## src/rtl/pc_fetch_unit.sv

```systemverilog
// -----------------------------------------------------------------------------
// pc_fetch_unit
//   Instruction-fetch stage. It holds the program counter and drives the
//   instruction ROM address from it. The instruction the ROM returns is
//   captured into the IF/ID register. Decode receives it through a
//   valid/ready handshake.
//   Branch, jump and jr redirects squash one wrong-path slot.
//   An illegal next PC (misaligned, outside the text segment, or falling off
//   the end of the ROM) sends the unit into a sticky FAULT state. Only reset
//   leaves that state.
//
// Ports
//   clk                 rising-edge clock
//   reset               asynchronous active-low reset
//   Instruction_i       ROM data for address PC_o (same cycle)
//   PC_o                current PC / ROM address
//   Stall_i             hazard stall: hold PC and IF/ID
//   Branch_taken_i      taken branch from decode
//   Branch_target_i     branch target
//   Jump_i              j/jal from decode
//   Jump_index_i        26-bit jump index field
//   Jr_i                jr from decode
//   Jr_addr_i           jr register value
//   IFID_Instruction_o  registered instruction to decode
//   IFID_PC4_o          registered PC+4 of that instruction
//   IFID_valid_o        IF/ID holds a valid instruction
//   ID_ready_i          decode accepts IF/ID this cycle
//   Fault_o             sticky fetch fault
// -----------------------------------------------------------------------------
module pc_fetch_unit #(
   parameter int unsigned          DATA_WIDTH   = 32,
   parameter int unsigned          MEMORY_DEPTH = 64,
   parameter logic [DATA_WIDTH-1:0] TEXT_BASE   = 32'h00400000
) (
   input  logic                  clk,
   input  logic                  reset,
   input  logic [DATA_WIDTH-1:0] Instruction_i,
   output logic [DATA_WIDTH-1:0] PC_o,
   input  logic                  Stall_i,
   input  logic                  Branch_taken_i,
   input  logic [DATA_WIDTH-1:0] Branch_target_i,
   input  logic                  Jump_i,
   input  logic [25:0]           Jump_index_i,
   input  logic                  Jr_i,
   input  logic [DATA_WIDTH-1:0] Jr_addr_i,
   output logic [DATA_WIDTH-1:0] IFID_Instruction_o,
   output logic [DATA_WIDTH-1:0] IFID_PC4_o,
   output logic                  IFID_valid_o,
   input  logic                  ID_ready_i,
   output logic                  Fault_o
);

   localparam int unsigned          DW        = DATA_WIDTH;
   localparam logic [DW-1:0]        TEXT_LAST = TEXT_BASE + DW'(4 * MEMORY_DEPTH - 4);
   localparam logic [DW-1:0]        NOP       = '0;

   typedef enum logic [0:0] {S_RUN = 1'b0, S_FAULT = 1'b1} state_e;

   state_e        state_q, state_d;
   logic [DW-1:0] pc_q, pc_d;
   logic [DW-1:0] ifid_instr_q, ifid_instr_d;
   logic [DW-1:0] ifid_pc4_q, ifid_pc4_d;
   logic          ifid_valid_q, ifid_valid_d;

   logic          hold_c;
   logic          redirect_c;
   logic [DW-1:0] target_c;
   logic          target_ok_c;
   logic [DW:0]   seq_sum_c;
   logic          seq_ok_c;
   logic          fault_evt_c;

   function automatic logic is_legal(input logic [DW-1:0] a);
      return (a[1:0] == 2'b00) && (a >= TEXT_BASE) && (a <= TEXT_LAST);
   endfunction

   // Redirect/sequential decision shared by the next-state and output logic
   always_comb begin
      hold_c      = Stall_i | (ifid_valid_q & ~ID_ready_i);
      // Redirects from a squashed (invalid) slot are ignored
      redirect_c  = ifid_valid_q & (Jr_i | Jump_i | Branch_taken_i);
      if (Jr_i)
         target_c = Jr_addr_i;
      else if (Jump_i)
         target_c = {ifid_pc4_q[DW-1:DW-4], Jump_index_i, 2'b00};
      else
         target_c = Branch_target_i;
      target_ok_c = is_legal(target_c);
      // Extra carry bit catches 32-bit wrap of PC+4
      seq_sum_c   = {1'b0, pc_q} + (DW+1)'(4);
      seq_ok_c    = ~seq_sum_c[DW] & is_legal(seq_sum_c[DW-1:0]);
      fault_evt_c = redirect_c ? ~target_ok_c : (~hold_c & ~seq_ok_c);
   end

   // State register
   always_ff @(posedge clk or negedge reset) begin
      if (!reset) state_q <= S_RUN;
      else        state_q <= state_d;
   end

   // Next-state logic
   always_comb begin
      state_d = state_q;
      case (state_q)
         S_RUN:   if (fault_evt_c) state_d = S_FAULT;
         S_FAULT: state_d = S_FAULT;
         default: state_d = S_RUN;
      endcase
   end

   // Output / datapath next values
   always_comb begin
      pc_d         = pc_q;
      ifid_instr_d = ifid_instr_q;
      ifid_pc4_d   = ifid_pc4_q;
      ifid_valid_d = ifid_valid_q;
      case (state_q)
         S_RUN: begin
            if (fault_evt_c) begin
               // PC freezes; whatever sits in IF/ID is dropped
               ifid_instr_d = NOP;
               ifid_pc4_d   = NOP;
               ifid_valid_d = 1'b0;
            end else if (redirect_c) begin
               pc_d         = target_c;
               ifid_instr_d = NOP;
               ifid_pc4_d   = NOP;
               ifid_valid_d = 1'b0;
            end else if (!hold_c) begin
               pc_d         = seq_sum_c[DW-1:0];
               ifid_instr_d = Instruction_i;
               ifid_pc4_d   = seq_sum_c[DW-1:0];
               ifid_valid_d = 1'b1;
            end
         end
         default: begin
            ifid_instr_d = NOP;
            ifid_pc4_d   = NOP;
            ifid_valid_d = 1'b0;
         end
      endcase
   end

   // PC and IF/ID registers
   always_ff @(posedge clk or negedge reset) begin
      if (!reset) begin
         pc_q         <= TEXT_BASE;
         ifid_instr_q <= NOP;
         ifid_pc4_q   <= NOP;
         ifid_valid_q <= 1'b0;
      end else begin
         pc_q         <= pc_d;
         ifid_instr_q <= ifid_instr_d;
         ifid_pc4_q   <= ifid_pc4_d;
         ifid_valid_q <= ifid_valid_d;
      end
   end

   assign PC_o               = pc_q;
   assign IFID_Instruction_o = ifid_instr_q;
   assign IFID_PC4_o         = ifid_pc4_q;
   assign IFID_valid_o       = ifid_valid_q;
   assign Fault_o            = (state_q == S_FAULT);

endmodule

```

## config.mk

```make
export PLATFORM = ihp-sg13g2
export DESIGN_NAME = pc_fetch_unit
export DESIGN_NICKNAME = d
export VERILOG_FILES = /design/src/rtl/pc_fetch_unit.sv
export SDC_FILE = /design/constraint.sdc
export NUM_CORES = 1
export LEC_CHECK = 0
export ABC_CLOCK_PERIOD_IN_PS = 2260
export BUFFER_PORTS_ARGS = -buffer_cell sg13g2_buf_2
export CORE_UTILIZATION = 48
export DETAILED_ROUTE_END_ITERATION = 10
export GPL_TIMING_DRIVEN = 1
export PLACE_DENSITY = 0.8
export SLEW_MARGIN = 40
export SYNTH_ARGS = -nofsm -noshare
export SYNTH_HDL_FRONTEND = slang
export SYNTH_SLANG_ARGS = --single-unit
```

## constraint.sdc

```tcl
create_clock -name clk -period 2.26 [get_ports clk]
set_clock_uncertainty 0.2 [all_clocks]
set_input_delay 0.452 -clock clk [delete_from_list [all_inputs] [get_ports clk]]
set_output_delay 0.452 -clock clk [all_outputs]
set_load 0.02 [all_outputs]
```

* Word-level counts from Yosys, hierarchy flattened
Cells that the tools add are included.
Storage, ports and cells: register bits 98, input bits 129, logic and storage cells 51
Cells by class: add/subtract/negate cells 1, magnitude comparators 4, equal/unequal tests 2, mux-type cells 18, bitwise logic cells 14, reductions and logical operators 7
Operator list (number):
- 32-bit 2-to-1 mux | 11
- 32-bit by 23-bit greater-or-equal comparator with 1-bit output, second input constant | 2
- 32-bit by 23-bit less-or-equal comparator with 1-bit output, second input constant | 2
- 32-bit by 3-bit adder with 33-bit output, second input constant | 1
- 1-bit inverter | 7
- 1-bit 2-to-1 mux | 6
- 1-bit AND | 4
- 1-bit logical AND | 4
- 2-bit logical NOT | 2
- 4-bit by 2-bit inequality test with 1-bit output, second input constant | 1
- 1-bit OR | 3
- 3-bit AND reduction | 1
- 2-bit by 1-bit inequality test with 1-bit output, second input constant | 1
- 1-bit one-hot mux with 2 select lines | 1

* Depth between registers and ports, before layout
Gate-level depths: netlist of the first run.
depth in word-level cells 10, mapped depth 10, gate-level depth less buffers 7

* Worst setup path before layout of the first run
No wires, ideal clock.
kind input-to-reg, start input port Jump_i, end register pc_q[2], in the netlist PC_o[2], arrival 1.552 ns, setup slack 0.380 ns, cell stages on the path 10, path buffers 3, cells stage by stage buf_8 nor2b_2 buf_2 a221oi_1 nor4_1 nand4_1 a21oi_2 buf_2 a21oi_1 a22oi_1
Between the ends: longest elaborated chain between the ends 9, elaborated cells on any way between the ends 16, those cells by class 2 x order compare; 1 x eq/ne; 4 x mux; 5 x bitwise; 4 x reduce/logical
Ends and longest elaborated chain:
- start, declared | line 42 | input logic Jump_i,
- 32-bit 2-to-1 mux | line 84 | else if (Jump_i)
- 32-bit 2-to-1 mux | line 82 | if (Jr_i)
- 32-bit by 23-bit greater-or-equal comparator with 1-bit output or 2-bit logical NOT (tied branches) | line 74 | return (a[1:0] == 2'b00) && (a >= TEXT_BASE) && (a <= TEXT_LAST);
- 1-bit logical AND (2 in a row) | line 74
- 1-bit inverter | line 92 | fault_evt_c = redirect_c ? ~target_ok_c : (~hold_c & ~seq_ok_c);
- 1-bit 2-to-1 mux | line 92
- 1-bit inverter (no line)
- 3-bit AND reduction (no line)
- end signal, assigned | line 152 | pc_q <= pc_d;
- end, declared | line 60 | logic [DW-1:0] pc_q, pc_d;
Several ways; a longest one is shown, not always the timed one. A chain may end at the register's enable or synchronous reset.

* Final worst setup path of the first run
start register pc_q[6], in the netlist PC_o[6], end register ifid_instr_q[4], in the netlist IFID_Instruction_o[4]
Between the ends: longest elaborated chain between the ends 10, elaborated cells on any way between the ends 13, those cells by class 1 x add/sub; 2 x order compare; 1 x eq/ne; 3 x mux; 4 x bitwise; 2 x reduce/logical
Ends and longest elaborated chain:
- 32-bit by 3-bit adder with 33-bit output * | line 90 | seq_sum_c = {1'b0, pc_q} + (DW+1)'(4);
- 32-bit by 23-bit greater-or-equal comparator with 1-bit output | line 74
- 1-bit logical AND (2 in a row) | line 74
- 1-bit AND * | line 91 | seq_ok_c = ~seq_sum_c[DW] & is_legal(seq_sum_c[DW-1:0]);
- 1-bit inverter * | line 92
- 1-bit AND * | line 92
- 1-bit 2-to-1 mux * | line 92
- 32-bit 2-to-1 mux | line 119 | if (fault_evt_c) begin
- 32-bit 2-to-1 mux | line 117 | case (state_q)
- end signal, assigned | line 153 | ifid_instr_q <= ifid_instr_d;
- end, declared | line 61 | logic [DW-1:0] ifid_instr_q, ifid_instr_d;
Every way passes the cells marked *; elsewhere a longest branch is shown, timed or not.

==> metrics.md, run 1 <==
| Metric | Value |
|---|---|
| Vias in the first global route | 4226 |
| Post-route clock period utilization | 84.0% |
| # DRC | 0 |
| Initial antenna violation count | 0 |
| Root Buffer | buf_4 |
| Worst skew pair latency | 0.33 ns |
| CTS sink cnt | 98 |
| Placed instance area | 10100 sq um |
| Std-Cell Rows | 33 |
| Diodes inserted | 0 |
| Port bufs | 226 |
| Most common cell after layout, fill and taps aside | buf_2 |
| Setup repair bufs after CTS | 0 |
| Worst vdd ir | 5.26 mV |
| Hold/Removal Path Class | reg2reg |
| Share of cells above drive strength 1 | 34.9% |
| Core ar. | 15900 sq um |
| Wire length per cell | 27.8 um |
| Register area share after synthesis | 60.7% |
| Final setup violation count | 0 |
| Area grow syn2layout | 33.8% |
| Clk slew on worst S/H paths | 0.04 ns |
| CTS tree | done |
| DR top layer | Metal4 |
| Slew HR | 90.4% |
| Post-route ant nets | 0 |
| Maxcap violations | 0 |
| Most frequent cells in the layout | buf_2, dfrbpq_1, inv_1, a22oi_1, and2_1 |
| # hold bufs at CTS | 0 |
| Die X | 163 um |
| Via count | 4124 |
| Crit path DAT | 1.91 ns |
| Top cell by count, worst path | nand3_1 |
| Post-layout util | 66.4% |
| Seq cells post-synth | 98 |
| Post-Syn Instances | 432 |
| Synthesized Nets | 561 |
| Crit Path Max Fanout | 8 |
| Setup TNS | 0 ns |
| Worst Max-Slew Pin Slew | 0.240 ns |
| CP Cell Sequence | nand3_1 -> nor4_2 -> nand3_1 -> mux2_1 -> and2_1 -> buf_2 -> buf_1 -> a22oi_1 -> inv_1 |
| Violated checks | fanout limit |
| CP max-delay cell | dfrbpq_1 |
| CP peak stage delay | 0.28 ns |
| First-pass GRT wire length | 29700 um |
| Die Area | 26700 sq um |
| Boundary Pins | 227 |
| Gpl congestion | 0.554 |
| Synth area leaders | dfrbpq_1, a22oi_1, and2_1 |
| HPWL Detailed | 16900 um |
| Mapped cell area | 7910 sq um |
| WP buf/inv | 3 |
| CTS max path bufs | 2 |
| Data required, critical path | 2.27 ns |
| Worst setup SP type | register |
| P_leak | 397 nW |
| Routed Metal4 length | 694 um |
| Post-CTS Resized | 0 |
| Die height | 163 um |
| Cell Pwr Density | 327 nW/um^2 |
| GR Overflow Total | 0 |
| Nets | 836 |
| Critical path's top delay family | simple AND/OR/NAND/NOR gates |
| GRT Util Overall | 9.93% |
| Largest net degree at the start of global routing | 17 |
| Metal2 WL | 11400 um |
| TritonRoute pass-1 iters | 4 |
| Total wire length | 20000 um |
| CP endpoint kind | register |
| Period minus WS final | 1.90 ns |
| Area leader, netlist | dfrbpq_1 |
| Final hold vios | 0 |
| H-tree depth | 4 |
| Initial DRC count | 192 |
| Synth Area per Inst | 18.3 sq um |
| Inserted Clock Buffers | 17 |
| Kind of critical path | reg2reg |
| RSZ-0062 raised after global routing | false |
| Max-fanout violation count | 1 |
| Unique masters post-synth | 32 |
| N_taps | 0 |
| F_max | 527 MHz |
| Metal3 WL | 7920 um |
| Final Slew Violations | 0 |
| Share of the synthesized area in the top cell type | 60.7% |
| Vias/cell | 5.74 |
| Starting Density | 49.7% |
| Final Cell Area | 10600 sq um |
| Warning count from the yosys run | 1 |
| Status | finished, violations left |
[state kept, by name, indices dropped and copies added (netlist names)]
name,cells
PC_o,32
IFID_valid_o,1
IFID_PC4_o,32
Fault_o,1
IFID_Instruction_o,32
[worst reg2reg max path: stages, from the launching register on]
cell,delay [ns]
dfrbpq_1,0.28
nand3_1,0.16
nor4_2,0.18
nand3_1,0.14
mux2_1,0.21
and2_1,0.15
buf_2,0.15
buf_1,0.18
a22oi_1,0.09
inv_1,0.04
[routing by layer]
metal,vias up,global-route usage [%]
Metal5,-,0
Metal4,0,0
Metal3,122,14.3
Metal2,1872,26.9
Metal1,2130,-
[worst paths after layout]
path                                 from                     to  slack (ns)  cells past startpoint
max reg2reg                       PC_o[6]  IFID_Instruction_o[4]        0.36                      9
max                               PC_o[6]  IFID_Instruction_o[4]        0.36                      9
min                        IFID_PC4_o[24]         IFID_PC4_o[24]        0.07                      1
min reg2reg                IFID_PC4_o[24]         IFID_PC4_o[24]        0.07                      1
max in group asynchronous           reset         IFID_PC4_o[22]        1.15                      3
min in group asynchronous           reset               PC_o[15]        0.17                      1
[through the flow]
| stage | worst slack (ns) | power [W] | hold slack (ns) | cells |
|---|---|---|---|---|
| global route | 0.217 | 0.00356 | 0.0703 | 719 |
| finish | 0.362 | 0.00346 | 0.0710 | 719 |
| detailed placement | 0.0844 | 0.00251 | 0.0651 | 688 |
| global placement | 0.139 | 0.00250 | 0.0634 | 688 |
| CTS | 0.365 | 0.00348 | 0.0760 | 719 |
| floorplan | 0.380 | 0.00240 | 0.118 | 432 |
[power by group]
group	internal, W	switching [W]
clock	0.000552	0.000427
combinational	0.0000806	0.0000741
sequential	0.00233	0.0000000000000000000294
[area by class of cell]
| class | instances | area (sq um) |
|---|---|---|
| fillers | 810 | 5350 |
| repair buffers | 278 | 2430 |
| clock inverters | 14 | 76.2 |
| multi-input cells | 268 | 2640 |
| flip-flops and latches | 98 | 4800 |
| inverters | 44 | 240 |
| clock buffers | 17 | 392 |
[kinds of logic after synthesis]
kind of cell / Yosys count / share of synthesized area, %
compound gates: 89 / 12.2
xor+xnor: 5 / 0.918
buf+inv: 66 / 5.94
flops: 98 / 60.7
mux: 4 / 0.918
simple gates: 170 / 19.3
[synthesized netlist by cell type]
master and number:
a21oi_2 1, nor4_2 1, nor4_1 11, a21o_1 4, nand2_1 14, dfrbpq_1 98, nor2b_2 1, nand3_1 7
or3_1 1, a21oi_1 14, nand4_1 8, buf_4 1, buf_1 10, inv_1 44, and2_1 51, buf_8 3
o21ai_1 9, or4_1 2, nor2_2 2, nand3b_1 3, or2_1 6, nor3_1 8, a22oi_1 54, a221oi_1 7
mux2_1 4, nor2b_1 11, buf_2 8, xor2_1 2, nand2b_1 4, xnor2_1 3, and3_1 1, nor2_1 39
Note: power is estimated with default switching activity, not from simulation.
==> run 2: changes to the inputs <==
--- a/config.mk
+++ b/config.mk
@@ -5,12 +5,13 @@
 export SDC_FILE = /design/constraint.sdc
 export NUM_CORES = 1
 export LEC_CHECK = 0
-export ABC_CLOCK_PERIOD_IN_PS = 2260
+export ABC_AREA = 1
+export ABC_CLOCK_PERIOD_IN_PS = 1900
 export BUFFER_PORTS_ARGS = -buffer_cell sg13g2_buf_2
-export CORE_UTILIZATION = 48
+export CORE_UTILIZATION = 50
 export DETAILED_ROUTE_END_ITERATION = 10
 export GPL_TIMING_DRIVEN = 1
-export PLACE_DENSITY = 0.8
+export PLACE_DENSITY = 0.81
 export SLEW_MARGIN = 40
 export SYNTH_ARGS = -nofsm -noshare
 export SYNTH_HDL_FRONTEND = slang
==> constraint.sdc (replaced) <==
create_clock -name clk -period 1.9 [get_ports clk]
set_clock_uncertainty 0.2 [all_clocks]
set_input_delay 0.38 -clock clk [delete_from_list [all_inputs] [get_ports clk]]
set_output_delay 0.38 -clock clk [all_outputs]
set_load 0.02 [all_outputs]
==> metrics.md, run 2 <==
| Metric | Value |
|---|---|
| Top cell by count, worst path | nand4_1 |
| Initial DRC count | 426 |
| Hold_ws | 0.0208 ns |
| Register area share after synthesis | 53.8% |
| HPWL Detailed | 20000 um |
| Post-route clock period utilization | 156% |
| Unique masters post-synth | 30 |
| N_taps | 0 |
| Post-Syn Instances | 576 |
| Final worst slack | -1.07 ns |
| Vias/cell | 5.58 |
| Total power | 0.00415 W |
| Final hold vios | 0 |
| Area leader, netlist | dfrbpq_1 |
| H-tree depth | 4 |
| CP peak stage delay | 0.20 ns |
| Violated checks | fanout limit, setup timing |
| Diodes inserted | 0 |
| Initial antenna violation count | 0 |
| CP Cell Sequence | nand2_2 -> nor3_2 -> nand4_1 -> nor3_2 -> nand4_1 -> nor3_2 -> nand4_1 -> nor3_2 -> nand4_1 -> nor3_2 -> nand4_1 -> xnor2_1 -> nor2_2 -> nand3_1 -> nand2_2 -> nand4_1 -> buf_2 -> buf_8 -> buf_2 -> o21ai_1 |
| Cell Pwr Density | 323 nW/um^2 |
| Most used DFF post-synth | dfrbpq_1 |
| Total wire length | 24400 um |
| # DRC | 0 |
| Final Slew Violations | 0 |
| Std-Cell Rows | 34 |
| CTS tree | done |
| CTS sink cnt | 98 |
| TritonRoute pass-1 iters | 5 |
| Layout fillers | 757 |
| Worst setup SP type | register |
| Kind of critical path | reg2reg |
| Synth area leaders | dfrbpq_1, o21ai_1, nand2_1 |
| Hold/Removal Path Class | in2reg |
| Period minus WS final | 2.97 ns |
| Crit path DAT | 2.96 ns |
| Die X | 169 um |
| WP buf/inv | 3 |
| CTS max path bufs | 2 |
| Area grow syn2layout | 44.0% |
| Synth top cells by count | inv_1, dfrbpq_1, nand2_1, o21ai_1, a21oi_1 |
| RSZ-0062 raised after global routing | true |
| Cell with the most instances after synthesis | inv_1 |
| Synth Area per Inst | 15.5 sq um |
| Synthesized Nets | 705 |
| Nets | 1085 |
| Share of the synthesized area in the top cell type | 53.8% |
| First-pass GRT wire length | 36600 um |
| F_max | 337 MHz |
| Crit Path Max Fanout | 4 |
| Worst Max-Slew Pin Slew | 0.258 ns |
| Inserted Clock Buffers | 17 |
| Share of cells above drive strength 1 | 35.1% |
| Largest net degree at the start of global routing | 17 |
| Boundary Pins | 227 |
| Maxcap violations | 0 |
| Slew HR | 89.7% |
| Max-fanout violation count | 1 |
| Warning count from the yosys run | 1 |
| Die height | 169 um |
| GR Overflow Total | 0 |
| Die Area | 28400 sq um |
| Data required, critical path | 1.89 ns |
| Starting Density | 52.2% |
| Most common cell after layout, fill and taps aside | buf_2 |
| Via count | 5400 |
| Vias in the first global route | 5462 |
| Seq cells post-synth | 98 |
| Most frequent cells in the layout | buf_2, buf_1, inv_1, dfrbpq_1, o21ai_1 |
| CP max-delay cell | dfrbpq_2 |
| Gpl congestion | 0.581 |
| CP endpoint kind | register |
| Critical path's top delay family | simple AND/OR/NAND/NOR gates |
| GRT Util Overall | 11.3% |
| Mapped cell area | 8920 sq um |
| Status | finished, violations left |
| Clk slew on worst S/H paths | 0.04 ns |
| P_leak | 367 nW |
| Port bufs | 226 |
| Post-route ant nets | 0 |
| Worst vdd ir | 6.43 mV |
| Root Buffer | buf_4 |
| Core ar. | 17100 sq um |
| Final setup violation count | 73 |
| Worst skew pair latency | 0.34 ns |
| Wire length per cell | 25.2 um |
## run 2: cell count changes after synthesis, sizes merged, moves of 6 or more
cell / change
nor4: -7
nor3: +11
nand2: +67
buf: +6
a22oi: -43
or2: -6
nor2b: +19
nor2: -6
nand3: +11
a21oi: +21
inv: +57
and2: -49
o21ai: +67
## run 2: timing repair
action,CTS,global route
endpoints found under the hold margin,0,3
resized for setup,18,29
setup endpoints to repair,73,73
cloned,0,0
setup buffers,12,6
hold buffers,0,3
pin swaps,6,14
## run 2: worst register-to-register path, stage by stage, from the launching register on
cell	delay [ns]
dfrbpq_2	0.20
nand2_2	0.06
nor3_2	0.11
nand4_1	0.18
nor3_2	0.15
nand4_1	0.17
nor3_2	0.11
nand4_1	0.17
nor3_2	0.13
nand4_1	0.19
nor3_2	0.13
nand4_1	0.16
xnor2_1	0.15
nor2_2	0.06
nand3_1	0.11
nand2_2	0.06
nand4_1	0.09
buf_2	0.13
buf_8	0.09
buf_2	0.08
o21ai_1	0.10
## run 2: cells by family (layout without fill, tap and decap cells)
kind of cell	Yosys count	after routing	share of synthesized area, %
buffers and inverters	129	521	10.0
XOR/XNOR	7	7	1.14
AND/OR/NAND/NOR	212	212	21.1
multiplexers	2	2	0.407
flip-flops	98	98	53.8
AO/OA/AOI/OAI	128	128	13.5
## run 2: where the power goes
part,switching [W],internal [W]
clock,0.000539,0.000657
sequential,0,0.00272
combinational,0.000119,0.000118
## run 2: layer usage
metal	up-vias	wire [um]	GRT usage [%]
Metal3	214	9710	16.1
Metal1	2710	-	-
Metal5	-	28	0
Metal2	2470	13500	30.5
Metal4	6	1240	0.161
## run 2: layout make-up
cell class | count | area, sq um | area share, %
Sequential cell | 98 | 4800 | 37.4
Timing Repair Buffer | 389 | 3690 | 28.7
Multi-Input combinational cell | 349 | 3310 | 25.8
Inverter | 101 | 570 | 4.44
Clock buffer | 17 | 392 | 3.05
Clock inverter | 14 | 76.2 | 0.593
## run 2: stage by stage
step	cell area [sq um]	TNS (ns)	std cells	worst slack (ns)	util, %
after floorplan	8980	-66.80	576	-1.04	-
after global placement	11900	-51.22	918	-0.750	69.4
after detailed placement	11900	-66.57	918	-0.995	69.4
after CTS	12500	-65.60	961	-0.950	73.2
after global routing	12800	-94.00	968	-1.35	75.2
final	12800	-74.25	968	-1.07	75.2
## run 2: final timing paths
kind	start	endpoint	slack (ns)	cells past startpoint
min in group asynchronous	reset	IFID_Instruction_o[13]	0.11	1
max in group asynchronous	reset	PC_o[14]	0.90	3
setup reg to reg	PC_o[3]	IFID_Instruction_o[9]	-1.07	20
hold reg to reg	IFID_PC4_o[8]	IFID_PC4_o[8]	0.08	1
hold / removal	Instruction_i[18]	IFID_Instruction_o[18]	0.02	3
setup / recovery	PC_o[3]	IFID_Instruction_o[9]	-1.07	20
==> run 3: changes to the inputs <==
--- a/config.mk
+++ b/config.mk
@@ -12,6 +12,7 @@
 export DETAILED_ROUTE_END_ITERATION = 10
 export GPL_TIMING_DRIVEN = 1
 export PLACE_DENSITY = 0.81
+export REMOVE_ABC_BUFFERS = 1
 export SLEW_MARGIN = 40
 export SYNTH_ARGS = -nofsm -noshare
 export SYNTH_HDL_FRONTEND = slang
==> metrics.md, run 3 (same netlist as run 2, synthesis figures left out) <==
| Metric | Value |
|---|---|
| Status | finished, violations left |
| Violated checks | fanout limit, setup timing |
| Critical path's top delay family | simple AND/OR/NAND/NOR gates |
| Std-Cell Rows | 34 |
| F_max | 299 MHz |
| Post-route clock period utilization | 176% |
| GRT Util Overall | 12.7% |
| Crit Path Max Fanout | 5 |
| GR Overflow Total | 0 |
| Clock group share of total power | 29.4% |
| Levels on crit path | 24 |
| Initial DRC count | 603 |
| CP max-delay cell | dfrbpq_1 |
| N_taps | 0 |
| Critical Path Source | PC_o[4] |
| Sequential share of power | 64.2% |
| Diodes inserted | 0 |
| RSZ-0062 raised after global routing | true |
| FF-to-FF setup slack | -1.45 ns |
| Die X | 169 um |
| Period minus WS final | 3.35 ns |
| Port bufs | 226 |
| Worst reg2reg path depth | 24 |
| Share of cells above drive strength 1 | 33.7% |
| Switching share of power | 16.9% |
| Worst setup SP type | register |
| Final worst slack | -1.45 ns |
| CTS tree | done |
| Core ar. | 17100 sq um |
| Worst vdd ir | 5.17 mV |
| Initial antenna violation count | 0 |
| Total wire length | 30700 um |
| # DRC | 0 |
| Nets | 1139 |
| Largest net degree at the start of global routing | 17 |
| Cell Pwr Density | 313 nW/um^2 |
| Final Slew Violations | 0 |
| Int Pwr | 0.00351 W |
| Vias in the first global route | 5780 |
| Starting Density | 52.2% |
| First-pass GRT wire length | 40500 um |
| Slew HR | 88.0% |
| Gpl congestion | 0.648 |
| Area grow syn2layout | 51.6% |
| Final hold vios | 0 |
| Boundary Pins | 227 |
| Post-route ant nets | 0 |
| Worst skew pair latency | 0.34 ns |
| Sw Pwr | 0.000716 W |
| HPWL Detailed | 20000 um |
| Maxcap violations | 0 |
| Total power | 0.00423 W |
| Kind of critical path | reg2reg |
| Clk slew on worst S/H paths | 0.04 ns |
| CTS sink cnt | 98 |
| Hold_ws | 0.0161 ns |
| Data required, critical path | 1.89 ns |
| Root Buffer | buf_4 |
| Via count | 6228 |
| Post-layout util | 79.1% |
| Worst Max-Slew Pin Slew | 0.300 ns |
| Inserted Clock Buffers | 17 |
| CP endpoint kind | register |
| FF-to-FF Start | PC_o[4] |
| Place WS | -1.17 ns |
| Crit path DAT | 3.34 ns |
| Crit path capture | IFID_Instruction_o[12] |
| H-tree depth | 4 |
| Vias/cell | 6.09 |
| CTS max path bufs | 2 |
| Most common cell after layout, fill and taps aside | buf_2 |
| Max-fanout violation count | 1 |
| TritonRoute pass-1 iters | 5 |
| Die height | 169 um |
| Most frequent cells in the layout | buf_2, buf_1, inv_1, dfrbpq_1, o21ai_1 |
| CP peak stage delay | 0.21 ns |
| Final setup violation count | 73 |
| Combinational power share | 6.4% |
| Hold/Removal Path Class | in2reg |
| Die Area | 28400 sq um |
| P_leak | 346 nW |
| CP Cell Sequence | inv_1 -> nor3_2 -> nand4_1 -> nor3_2 -> nand4_1 -> buf_2 -> nor3_2 -> nand4_1 -> buf_2 -> nor3_2 -> buf_1 -> buf_1 -> buf_1 -> inv_1 -> a221oi_1 -> nand3_1 -> a21oi_1 -> nand3_1 -> nand2_2 -> nand4_1 -> buf_4 -> buf_16 -> buf_8 -> o21ai_1 |
| WP buf/inv | 10 |
| Wire length per cell | 30.0 um |
| Worst R2R End | IFID_Instruction_o[12] |
## run 3: changes by cell type in the layout (fill, tap and decap cells not counted), moves of 2 or more
cell	before	now
nor2b_1	29	31
nor2b_2	2	0
nor2_1	13	11
buf_2	248	244
buf_1	118	153
dlygate4sd3_1	3	19
inv_2	1	3
buf_16	4	7
buf_4	4	7
nor2_2	22	24
## run 3: through the flow
stage / setup TNS (ns) / cell area (sq um) / std cells
global route: -118.87 / 13500 / 1022
CTS: -67.88 / 12900 / 1005
floorplan: -123.76 / 8590 / 548
finish: -101.57 / 13500 / 1022
global placement: -65.45 / 11900 / 919
detailed placement: -84.34 / 11900 / 919
## run 3: worst min-delay path by stage
stage	end	depth (start not counted)	slack (ns)	start
2_1_floorplan	IFID_PC4_o[0]	1	0.12	IFID_PC4_o[0]
3_3_place_gp	IFID_PC4_o[27]	1	0.06	IFID_PC4_o[27]
3_5_place_dp	IFID_PC4_o[26]	1	0.07	IFID_PC4_o[26]
4_1_cts	IFID_Instruction_o[28]	3	0.006	Instruction_i[28]
5_1_grt	IFID_Instruction_o[23]	3	-0.01	Instruction_i[23]
6_report	IFID_Instruction_o[23]	3	0.02	Instruction_i[23]
## run 3: routing by layer
layer | track usage [%] | wire, um | up-vias
Metal5 | 0 | 71 | -
Metal4 | 0.707 | 2830 | 16
Metal3 | 19.8 | 13100 | 430
Metal2 | 31.5 | 14700 | 2963
Metal1 | - | - | 2819
## run 3: power groups by stage
stage	sequential [W]	combinational (W)	clock [W]
after floorplan	0.00275	0.0000592	0
after global placement	0.00275	0.000224	0
after detailed placement	0.00275	0.000235	0
after CTS	0.00272	0.000237	0.00121
after global routing	0.00271	0.000292	0.00134
final	0.00272	0.000271	0.00124
## run 3: worst reg2reg max path, stage by stage (launching register included)
cell      delay [ns]
dfrbpq_1        0.21
inv_1           0.06
nor3_2          0.14
nand4_1         0.21
nor3_2          0.16
nand4_1         0.14
buf_2           0.12
nor3_2          0.10
nand4_1         0.12
buf_2           0.12
nor3_2          0.15
buf_1           0.12
buf_1           0.08
buf_1           0.08
inv_1           0.05
a221oi_1        0.17
nand3_1         0.14
a21oi_1         0.11
nand3_1         0.15
nand2_2         0.06
nand4_1         0.10
buf_4           0.13
buf_16          0.09
buf_8           0.07
o21ai_1         0.13
## run 3: what timing repair did
item,in CTS,in global routing
hold endpoints to repair,0,19
pin swaps,7,16
hold buffers,0,19
setup buffers,55,7
setup endpoints to repair,73,98
resized for setup,20,44
## run 3: layout make-up
type                    instances  area, sq um
inverters                     101          568
flip-flops and latches         98         4800
clock buffers                  17          392
clock inverters                14         76.2
repair buffers                443         4370
fillers                       655         3560
multi-input cells             349         3310
